===== config.mk =====
export PLATFORM = asap7
export DESIGN_NAME = ahb_lite_master
export DESIGN_NICKNAME = d
export VERILOG_FILES = /design/src/rtl/ahb_lite_master.sv
export SDC_FILE = /design/constraint.sdc
export NUM_CORES = 1
export LEC_CHECK = 0
export ABC_AREA = 1
export BUFFER_PORTS_ARGS = -buffer_cell BUFx3_ASAP7_75t_R
export CORE_MARGIN = 2
export CORE_UTILIZATION = 58
export CORNER = BC
export DETAILED_ROUTE_END_ITERATION = 10
export PLACE_DENSITY = 0.92
export SLEW_MARGIN = 20
export SYNTH_ARGS = -nofsm -noshare
export SYNTH_HDL_FRONTEND = slang
export SYNTH_SLANG_ARGS = --single-unit
export TNS_END_PERCENT = 10

===== constraint.sdc =====
# times in ps, capacitances in fF
create_clock -name clk -period 376 [get_ports clk]
set_input_delay 75.2 -clock clk [delete_from_list [all_inputs] [get_ports clk]]
set_output_delay 75.2 -clock clk [all_outputs]
set_load 3 [all_outputs]

===== src/rtl/ahb_lite_master.sv =====
// AHB-Lite single-master bridge: turns a valid/ready command stream into
// pipelined NONSEQ transfers and returns one in-order response per transfer.
module ahb_lite_master (
  input  logic        clk,
  input  logic        n_rst,
  input  logic        cmd_valid,
  output logic        cmd_ready,
  input  logic        cmd_write,
  input  logic [3:0]  cmd_addr,
  input  logic [1:0]  cmd_size,
  input  logic [31:0] cmd_wdata,
  input  logic        hready,
  input  logic        hresp,
  input  logic [31:0] hrdata,
  output logic        hsel,
  output logic [3:0]  haddr,
  output logic [1:0]  hsize,
  output logic [1:0]  htrans,
  output logic        hwrite,
  output logic [31:0] hwdata,
  output logic        rsp_valid,
  output logic [31:0] rsp_rdata,
  output logic        rsp_error,
  output logic        busy
);
  localparam int ADDR_W = 4;
  localparam int DATA_W = 32;
  localparam logic [1:0] HTRANS_IDLE   = 2'd0;
  localparam logic [1:0] HTRANS_NONSEQ = 2'd2;

  logic              vld_p0, vld_p1, cancel;
  logic [ADDR_W-1:0] addr_p0;
  logic [1:0]        size_p0;
  logic              write_p0, write_p1;
  logic [DATA_W-1:0] wdata_p0, wdata_p1;
  logic              adv, accept, done, nonseq;

  assign cmd_ready = (!vld_p0 && !vld_p1) || (hready && !hresp);
  assign adv       = cmd_ready;
  assign accept    = adv && cmd_valid;
  // An error's second cycle retires the data stage even though the pipe is frozen.
  assign done      = vld_p1 && hready;
  assign nonseq    = vld_p0 && !cancel;

  // Control: stage valid flags and error cancellation
  always_ff @(posedge clk or negedge n_rst) begin
    if (!n_rst) begin
      vld_p0 <= 1'b0;
      vld_p1 <= 1'b0;
      cancel <= 1'b0;
    end else begin
      if (adv) begin
        vld_p1 <= vld_p0;
        vld_p0 <= cmd_valid;
      end else if (done) begin
        vld_p1 <= 1'b0;
      end
      if (vld_p1 && hresp && !hready)
        cancel <= 1'b1;
      else if (hready)
        cancel <= 1'b0;
    end
  end

  // Stage p0 (address) and p1 (data) payload; qualified by the valid flags
  always_ff @(posedge clk) begin
    if (adv) begin
      write_p1 <= write_p0;
      wdata_p1 <= wdata_p0;
    end
    if (accept) begin
      addr_p0  <= cmd_addr;
      size_p0  <= cmd_size;
      write_p0 <= cmd_write;
      wdata_p0 <= cmd_wdata;
    end
  end

  // Response stage: registered at the data-phase completion edge
  always_ff @(posedge clk or negedge n_rst) begin
    if (!n_rst) begin
      rsp_valid <= 1'b0;
      rsp_error <= 1'b0;
      rsp_rdata <= '0;
    end else begin
      rsp_valid <= done;
      rsp_error <= done && hresp;
      if (done)
        rsp_rdata <= write_p1 ? '0 : hrdata;
    end
  end

  assign htrans = nonseq ? HTRANS_NONSEQ : HTRANS_IDLE;
  assign haddr  = nonseq ? addr_p0 : '0;
  assign hsize  = nonseq ? size_p0 : 2'd0;
  assign hwrite = nonseq && write_p0;
  assign hwdata = (vld_p1 && write_p1) ? wdata_p1 : '0;
  assign busy   = vld_p0 || vld_p1;
  assign hsel   = busy;

endmodule

; Word level (Yosys, flattened, before mapping)
; Cells that the tools add are included.
[classes]
n_mux = 9
n_reduce_logical = 19
[ops]
columns = operator, count
row1 = 32-bit 2-to-1 mux, 2
row2 = 1-bit logical AND, 10
row3 = 1-bit logical NOT, 5
row4 = 1-bit 2-to-1 mux, 4
row5 = 2-bit 2-to-1 mux, 2
row6 = 4-bit 2-to-1 mux, 1
row7 = 2-bit nonzero test, 2
row8 = 1-bit logical OR, 2
[totals]
register_bits = 109
in_bits = 76
output_inout_bits = 78
word_cells = 40

; Depth between registers and ports, before layout
; Gate-level depths: netlist (run 1).
[depth]
ltp_word = 4
mapped_depth = 7
depth_no_buf = 5

; Worst setup path before layout (run 1)
; Ideal clock, no wire load.
[synth_path]
kind = input to output
start = input hready
end = output cmd_ready
t_arrival_ps = 143.8
t_required_ps = 300.8
path_slack_ps = 157.0
stages = 5
path_buffers = 1
path_cell_list = INVx2 NOR2x2 NOR2x1 INVx2 BUFx3
[synth_via]
elab_chain_cells = 2
[synth_lines]
columns = element, line_no
row1 = from (decl), 12  ; input logic hready,
row2 = 1-bit logical AND, 38  ; assign cmd_ready = (!vld_p0 && !vld_p1) || (hready && !hresp);
row3 = 1-bit logical OR, 38
row4 = to (decl), 7  ; output logic cmd_ready,
; No other way between the ends.

; Worst setup path after layout (run 1)
[layout_path]
start = register vld_p1
end = output hwdata[15]
[layout_via]
elab_chain_cells = 2
[layout_lines]
columns = element, line_no
row1 = from (decl), 31  ; logic vld_p0, vld_p1, cancel;
row2 = from (signal assigned), 53  ; vld_p1 <= vld_p0;
row3 = 1-bit logical AND, 97  ; assign hwdata = (vld_p1 && write_p1) ? wdata_p1 : '0;
row4 = 32-bit 2-to-1 mux, 97
row5 = to (decl), 20  ; output logic [31:0] hwdata,
; No other way between the ends.

==> impl_metrics.json, run 1 <==
{
  "totalWireLength_um": 1610,
  "leakagePower_uw": 0.0515,
  "outcome": "finished clean",
  "core-area_um2": 124,
  "multi_input_area_um2": 30.2,
  "ys.warnings.count": 1,
  "p_seq_share_pct": 44.1,
  "post_cts_resize_count": 0,
  "syn_area_um2": 73.5,
  "p_per_area_nw_per_um2": 21600,
  "cts_made_buffers": 9,
  "pwr-share-comb_pct": 42.2,
  "ys_types": 19,
  "cts_setup_buffers": 0,
  "drive_gt1_share_pct": 27.8,
  "arrival_ps": 249,
  "grtUsagem3_pct": 15.3,
  "required_ps": 301,
  "place_inst": 833,
  "cts_tree": "done",
  "drt_iter0_drc": 111,
  "worst_hold_slack_ps": 30.9,
  "gp_congestion": 0.560,
  "instances_no_fill": 849,
  "tightest_slew_ps": 179,
  "maxCapViolations": 0,
  "p_int_uw": 1220,
  "hold_buffers": 0,
  "place_area_um2": 88.3,
  "clk_pin_slew_ps": 23,
  "num_io_pins": 154,
  "grt_pass1_vias": 5072,
  "top_usage_layer": "M2",
  "die_h_um": 15.3,
  "fin_nets": 838,
  "overflow": 0,
  "detail_route.wl_per_cell_um": 1.90,
  "clock.fmax_mhz": 3080,
  "clk_latency_ps": 50,
  "yosysSeqAreaShare_pct": 47.6,
  "rsz0062_at_grt": "no",
  "period_share_pct": 86.3,
  "setup_viol": 0,
  "seqCellArea_um2": 35.0,
  "end_kind": "output pin",
  "stdcell_area_um2": 90.3,
  "swShare_pct": 37.3,
  "cts_htree_levels": 3,
  "worstPathMaxFanout": 35,
  "fp-row-count": 41,
  "grt_pass1_wl_um": 2550,
  "synth_seq_cells": 109,
  "r2r_end": "wdata_p0[15]",
  "relSlewSlack_pct": 43.9,
  "fp.dieArea_um2": 233,
  "vias": 5171,
  "reg2reg_slack_ps": 138,
  "cts_root_buf": "BUFx4",
  "path_class": "reg -> out",
  "grt_use_m2_pct": 18.6,
  "syn_avg_cell_area_um2": 0.124,
  "via_per_inst": 6.09,
  "cts.sinks": 109,
  "area_growth_pct": 22.9,
  "worstReg2RegStart": "vld_p1",
  "grt_util_all_layers_pct": 8.36,
  "drtPass1Iterations": 4,
  "start_util_pct": 59.4,
  "fin_tns_setup_ps": 0,
  "power.total_uw": 1950,
  "syn_inst": 592,
  "peakVddDrop_v": 0.0109,
  "clockBufferDepth": 2,
  "period_minus_slack_ps": 325,
  "die_w_um": 15.3,
  "hold_viol": 0,
  "port_buffers": 152,
  "grt_use_m4_pct": 4.30,
  "p_sw_uw": 729,
  "fillers": 628,
  "min_path_type": "in -> async",
  "finClkSkew_ps": 3.84,
  "grt_max_degree": 41,
  "drtAntennaViolNets": 0,
  "n_antenna_cell": 0,
  "clock_power_share_pct": 13.7,
  "dpl.hpwl_um": 1240,
  "final_max_slew_viol_count": 0,
  "drc": 0,
  "r2r_cells": 5,
  "start_kind": "register"
}
==> power by group through the flow <==
stage	sequential, µW	combinational [µW]	clock (µW)
2_1_floorplan	864	638	0
3_3_place_gp	874	812	0
3_5_place_dp	879	825	0
4_1_cts	862	828	269
5_1_grt	872	867	281
6_report	861	824	268
==> logic make-up (layout without fill, tap and decap cells) <==
group / after synthesis / in the layout / share of synthesized area (%)
flip-flops: 109 / 109 / 47.6
buffers and inverters: 149 / 288 / 11.2
AND/OR/NAND/NOR: 229 / 229 / 27.3
AO/OA/AOI/OAI: 103 / 103 / 13.7
other: 2 / 38 / 0.119
==> per-stage QoR <==
stage,util (%),setup slack (ps)
final,73.0,51.3
after global routing,73.0,43.3
after CTS,73.0,56.4
after detailed placement,71.4,112
after global placement,71.4,118
after floorplan,-,157
==> layout by cell type, fill, tap and decap left out, types with 2 or more instances in the layout <==
master       Yosys  routed
NAND2x1        119     119
BUFx6f           6       2
INVx1          111     111
AND3x1          40      40
INVx3            0       2
AND2x2          34      34
BUFx3            4     158
BUFx4            0       9
AO21x1          67      67
TIEHIx1          1      37
NOR2x1          35      34
INVx2            2       3
OAI21x1         34      34
NOR2x2           1       2
DFFASRHQNx1     37      37
DFFHQNx1        72      72
==> cell usage after synthesis (all sizes together) <==
master     instances  area [µm²]
INV              113        4.97
DFFHQN            72        21.0
AOI21              1       0.117
NAND2            119        10.4
OAI21             34        3.97
AO22               1       0.131
TIELO              1      0.0437
DFFASRHQN         37        14.0
NOR2              36        3.21
AND3              40        3.50
AND2              34        2.97
AO21              67        5.86
TIEHI              1      0.0437
BUF               36        3.25
==> registers in the layout, summed over array words and instances (netlist names) <==
| register | count |
|---|---|
| write_p1 | 1 |
| rsp_error | 1 |
| wdata_p1 | 32 |
| rsp_rdata | 32 |
| vld_p1 | 1 |
| vld_p0 | 1 |
| rsp_valid | 1 |
| addr_p0 | 4 |
| wdata_p0 | 32 |
| write_p0 | 1 |
| cancel | 1 |
| size_p0 | 2 |
==> metal layers <==
metal  up-vias  wire length (µm)
M7           -                 0
M1        2074                 -
M4          78               211
M6           0                 0
M2        2667               605
M3         352               705
M5           0                87
==> worst max-delay path, cell delays in order (launching register included) <==
cell and delay [ps]:
DFFASRHQNx1 57, INVx1 85, AND3x1 34, BUFx3 16
==> layout make-up <==
type | count | share of cell area, %
Clock inverter | 3 | 0.226
Multi-Input combinational cell | 332 | 33.5
Sequential cell | 109 | 38.8
Inverter | 113 | 5.51
Tie cell | 38 | 1.84
Tap cell | 82 | 2.65
Timing Repair Buffer | 159 | 15.5
Clock buffer | 13 | 1.99
==> worst max path at each step <==
| stage | to | slack [ps] | from |
|---|---|---|---|
| 2_1_floorplan | cmd_ready | 157 | hready |
| 3_3_place_gp | hwdata[20] | 118 | vld_p1 |
| 3_5_place_dp | hwdata[3] | 112 | vld_p1 |
| 4_1_cts | hwdata[22] | 56 | vld_p1 |
| 5_1_grt | hwdata[15] | 43 | vld_p1 |
| 6_report | hwdata[15] | 51 | vld_p1 |
No activity file was read; power rests on OpenSTA's default activity.
==> inputs of run 2 (changes only) <==
--- a/config.mk
+++ b/config.mk
@@ -8,10 +8,10 @@
 export ABC_AREA = 1
 export BUFFER_PORTS_ARGS = -buffer_cell BUFx3_ASAP7_75t_R
 export CORE_MARGIN = 2
-export CORE_UTILIZATION = 58
+export CORE_UTILIZATION = 35
 export CORNER = BC
 export DETAILED_ROUTE_END_ITERATION = 10
-export PLACE_DENSITY = 0.92
+export PLACE_DENSITY = 0.63
 export SLEW_MARGIN = 20
 export SYNTH_ARGS = -nofsm -noshare
 export SYNTH_HDL_FRONTEND = slang
==> run 2 against run 1 <==
Net effect:
- critical path depth rose by 1
- design area rose by 0.50%
- via count fell by 1.5%
- highest routed layer unchanged
- global-route usage fell by 2.4 points
- utilization fell by 29 points
- largest power group unchanged
==> impl_metrics.json, run 2 (synthesized netlist as in run 1, its figures left out) <==
{
  "crit_top_cell": "BUFx3",
  "setup_viol": 0,
  "p_int_uw": 1180,
  "grt_pass1_vias": 4771,
  "outcome": "finished clean",
  "fillers": 1111,
  "worstPathMaxFanout": 24,
  "grtUsagem3_pct": 10.0,
  "required_ps": 301,
  "grt_pass1_wl_um": 2590,
  "clock.fmax_mhz": 3220,
  "cts_root_buf": "BUFx4",
  "clk_pin_slew_ps": 24,
  "gp_congestion": 0.555,
  "area_growth_pct": 23.5,
  "p_sw_uw": 730,
  "n_antenna_cell": 0,
  "overflow": 0,
  "cp_top_family": "buffers and inverters",
  "cts_made_buffers": 9,
  "drtAntennaViolNets": 0,
  "detail_route.wl_per_cell_um": 1.91,
  "path_cells": "INVx1 -> BUFx3 -> AND3x1 -> BUFx3",
  "top_usage_layer": "M2",
  "relSlewSlack_pct": 43.6,
  "tightest_slew_ps": 180,
  "swShare_pct": 38.3,
  "vias": 5096,
  "clockBufferDepth": 2,
  "dpl.hpwl_um": 1230,
  "fp.dieArea_um2": 342,
  "layout_commonest_cell": "BUFx3",
  "drc": 0,
  "grt_util_all_layers_pct": 5.95,
  "period_minus_slack_ps": 311,
  "peakVddDrop_v": 0.00390,
  "die_w_um": 18.5,
  "drt_iter0_drc": 60,
  "end_kind": "output pin",
  "cp_num_buf_inv": 3,
  "num_io_pins": 154,
  "die_h_um": 18.5,
  "final_max_slew_viol_count": 0,
  "totalWireLength_um": 1670,
  "grt_use_m2_pct": 13.7,
  "largestRegisters": "rsp_rdata (32), wdata_p0 (32), wdata_p1 (32)",
  "via_per_inst": 5.82,
  "clk_latency_ps": 51,
  "pwr-share-comb_pct": 43.0,
  "place_area_um2": 89.2,
  "cts_setup_buffers": 0,
  "port_buffers": 152,
  "hold_buffers": 0,
  "cts_tree": "done",
  "core-area_um2": 206,
  "grt_use_m4_pct": 3.28,
  "hold_viol": 0,
  "cts_htree_levels": 3,
  "start_util_pct": 35.6,
  "grt_max_degree": 40,
  "drtPass1Iterations": 3,
  "min_path_type": "in -> async",
  "finClkSkew_ps": 3.62,
  "stdcell_area_um2": 90.7,
  "period_share_pct": 82.7,
  "fin_nets": 840,
  "maxCapViolations": 0,
  "final_cell_mix": "BUFx3 (159), NAND2x1 (119), INVx1 (111)",
  "leakagePower_uw": 0.0512,
  "p_seq_share_pct": 44.9,
  "arrival_ps": 236,
  "post_cts_resize_count": 0,
  "start_kind": "register",
  "fin_tns_setup_ps": 0,
  "rsz0062_at_grt": "no",
  "path_class": "reg -> out",
  "clock_power_share_pct": 12.1,
  "p_per_area_nw_per_um2": 21000,
  "fp-row-count": 53,
  "cts.sinks": 109,
  "drive_gt1_share_pct": 28.0,
  "slowest_stage": "DFFASRHQNx1",
  "critPathMaxStageDelay_ps": 58
}
-- run 2: through the flow --
step	utilization (%)	hold WS, ps	instances	power, µW	setup slack [ps]
finish	44.0	32.7	875	1910	65.1
global route	44.0	29.3	875	1980	54.8
CTS	44.0	32.5	875	1920	65.0
detailed placement	43.2	34.9	859	1700	124
global placement	43.2	34.7	859	1700	125
floorplan	-	34.0	628	1500	157
-- run 2: metal layers --
| metal | vias up | wire, µm | share of wire, % |
|---|---|---|---|
| M3 | 277 | 674 | 40 |
| M7 | - | 0 | 0 |
| M6 | 0 | 0 | 0 |
| M5 | 0 | 86 | 5.1 |
| M1 | 2078 | - | - |
| M2 | 2659 | 713 | 43 |
| M4 | 82 | 197 | 12 |
-- run 2: worst paths after layout --
check	start	end	slack [ps]	cells past startpoint
worst max register to register	vld_p1	wdata_p0[30]	161	5
worst min register to register	wdata_p1[5]	wdata_p1[5]	35	1
max in group asynchronous	n_rst	rsp_rdata[23]	323	1
worst max-delay path	vld_p1	hwdata[30]	65	4
worst min-delay path	n_rst	rsp_rdata[5]	33	1
min in group clk	wdata_p1[5]	wdata_p1[5]	35	1
-- run 2: cell type report --
type / instances / area [µm²] / area share (%)
flip-flops and latches: 109 / 35.0 / 38.6
multi-input cells: 332 / 30.2 / 33.3
repair buffers: 161 / 14.2 / 15.6
inverters: 113 / 4.97 / 5.48
well taps: 106 / 3.09 / 3.41
tie cells: 38 / 1.66 / 1.83
clock buffers: 11 / 1.14 / 1.25
clock inverters: 5 / 0.437 / 0.482
-- run 2: power by group through the flow --
stage / logic [µW] / registers, µW / clock network, µW
final: 819 / 857 / 231
after global routing: 867 / 869 / 246
after CTS: 830 / 858 / 236
after detailed placement: 827 / 875 / 0
after global placement: 825 / 874 / 0
after floorplan: 638 / 864 / 0
==> inputs of run 3 (changes only) <==
--- a/config.mk
+++ b/config.mk
@@ -11,7 +11,7 @@
 export CORE_UTILIZATION = 35
 export CORNER = BC
 export DETAILED_ROUTE_END_ITERATION = 10
-export PLACE_DENSITY = 0.63
+export PLACE_DENSITY = 0.65
 export SLEW_MARGIN = 20
 export SYNTH_ARGS = -nofsm -noshare
 export SYNTH_HDL_FRONTEND = slang
==> constraint.sdc (replaced) <==
# times in ps, capacitances in fF
create_clock -name clk -period 260 [get_ports clk]
set_input_delay 52 -clock clk [delete_from_list [all_inputs] [get_ports clk]]
set_output_delay 52 -clock clk [all_outputs]
set_load 3 [all_outputs]
==> run 3 against run 2 <==
Net effect:
- routed wire length fell by 1.7%
- non-clock buffer count rose by 6
- die area did not move
- total power rose by 47%
- first-iteration DRC count rose by 48%
- setup slack got worse by 50 ps
- clock skew fell by 0.39 ps
- sequential power rose by 45%
- utilization rose by 0.39 points
- largest cell class unchanged
==> impl_metrics.json, run 3 (synthesized netlist as in run 1, its figures left out) <==
{
  "outcome": "finished clean",
  "totalWireLength_um": 1640,
  "worstPathMaxFanout": 19,
  "final_cell_mix": "BUFx3 (164), NAND2x1 (119), INVx1 (111)",
  "p_seq_share_pct": 44.3,
  "n_antenna_cell": 0,
  "cts_made_buffers": 9,
  "p_per_area_nw_per_um2": 30500,
  "overflow": 0,
  "fin_nets": 846,
  "clk_pin_slew_ps": 23,
  "cts_root_buf": "BUFx4",
  "relSlewSlack_pct": 70.7,
  "drive_gt1_share_pct": 28.5,
  "post_cts_resize_count": 0,
  "core-area_um2": 206,
  "hold_buffers": 0,
  "start_kind": "register",
  "fillers": 1127,
  "clockBufferDepth": 2,
  "p_sw_uw": 1040,
  "crit_top_cell": "BUFx3",
  "critPathMaxStageDelay_ps": 58,
  "drt_iter0_drc": 89,
  "r2r_end": "wdata_p1[5]",
  "setup_viol": 0,
  "reg2reg_slack_ps": 75,
  "grtUsagem3_pct": 9.48,
  "drtAntennaViolNets": 0,
  "fp.dieArea_um2": 342,
  "gp_congestion": 0.542,
  "largestRegisters": "rsp_rdata (32), wdata_p0 (32), wdata_p1 (32)",
  "cts_htree_levels": 3,
  "path_class": "reg -> out",
  "period_minus_slack_ps": 245,
  "final_max_slew_viol_count": 0,
  "worst_hold_slack_ps": 7.10,
  "r2r_cells": 5,
  "layout_commonest_cell": "BUFx3",
  "required_ps": 208,
  "drc": 0,
  "rsz0062_at_grt": "no",
  "swShare_pct": 37.4,
  "grt_use_m4_pct": 3.56,
  "die_w_um": 18.5,
  "area_growth_pct": 24.6,
  "end_kind": "output pin",
  "leakagePower_uw": 0.0519,
  "pwr-share-comb_pct": 42.7,
  "vias": 5005,
  "maxCapViolations": 0,
  "grt_max_degree": 38,
  "crit_start": "vld_p1",
  "period_share_pct": 94.3,
  "grt_pass1_wl_um": 2560,
  "top_usage_layer": "M2",
  "cts_setup_buffers": 0,
  "clk_latency_ps": 49,
  "tightest_slew_ps": 93.6,
  "dpl.hpwl_um": 1230,
  "finClkSkew_ps": 3.23,
  "die_h_um": 18.5,
  "port_buffers": 152,
  "min_path_type": "in -> async",
  "worstReg2RegStart": "vld_p1",
  "hold_viol": 0,
  "arrival_ps": 193,
  "path_cells": "INVx1 -> BUFx3 -> AND3x1 -> BUFx3",
  "detail_route.wl_per_cell_um": 1.87,
  "p_int_uw": 1750,
  "cts_tree": "done",
  "drtPass1Iterations": 4,
  "num_io_pins": 154,
  "start_util_pct": 35.6,
  "grt_pass1_vias": 4757,
  "grt_util_all_layers_pct": 5.88,
  "via_per_inst": 5.68,
  "peakVddDrop_v": 0.00569,
  "clock.fmax_mhz": 4080,
  "cts.sinks": 109,
  "clock_power_share_pct": 13.0,
  "grt_use_m2_pct": 13.9,
  "fp-row-count": 53,
  "fin_tns_setup_ps": 0,
  "slowest_stage": "DFFASRHQNx1"
}
## run 3: cell type report
type                       count  area [µm²]  area share (%)
clock buffer                  13        1.57            1.72
clock inverter                 3       0.219           0.239
inverter                     113        4.97            5.43
multi-input combinational    332        30.2            33.0
sequential                   109        35.0            38.3
tap                          106        3.09            3.38
tie                           38        1.66            1.82
timing repair buffer         167        14.8            16.1
## run 3: metrics by stage
| stage | utilization, % | worst slack (ps) | power, µW | cells | area (µm²) |
|---|---|---|---|---|---|
| CTS | 44.4 | 14.7 | 2820 | 881 | 91.5 |
| global route | 44.4 | 6.11 | 2910 | 881 | 91.5 |
| floorplan | - | 78.4 | 2170 | 628 | 75.1 |
| global placement | 43.5 | 66.5 | 2470 | 865 | 89.8 |
| detailed placement | 43.5 | 65.4 | 2470 | 865 | 89.8 |
| finish | 44.4 | 14.7 | 2800 | 881 | 91.5 |
## run 3: how the worst max path moves through the flow
stage | end | slack (ps)
CTS | hwdata[27] | 15
global placement | cmd_ready | 67
global route | hwdata[23] | 6
floorplan | hsel | 78
detailed placement | cmd_ready | 65
finish | hwdata[18] | 15
## run 3: layer usage
metal	part of all wire (%)	routed length (µm)
M6	0	0
M4	12	198
M7	0	0
M2	44	724
M3	39	634
M5	5.3	87
## run 3: worst max-delay path: cells and delay by family (launching register included)
family / cells / cell delay, ps
simple gates: 1 / 23
flops: 1 / 58
buf+inv: 3 / 55
## run 3: power by group through the flow
stage | clock network (µW) | registers (µW) | logic, µW
finish | 363 | 1240 | 1190
global route | 388 | 1260 | 1270
CTS | 372 | 1240 | 1210
detailed placement | 0 | 1270 | 1210
global placement | 0 | 1260 | 1210
floorplan | 0 | 1250 | 922
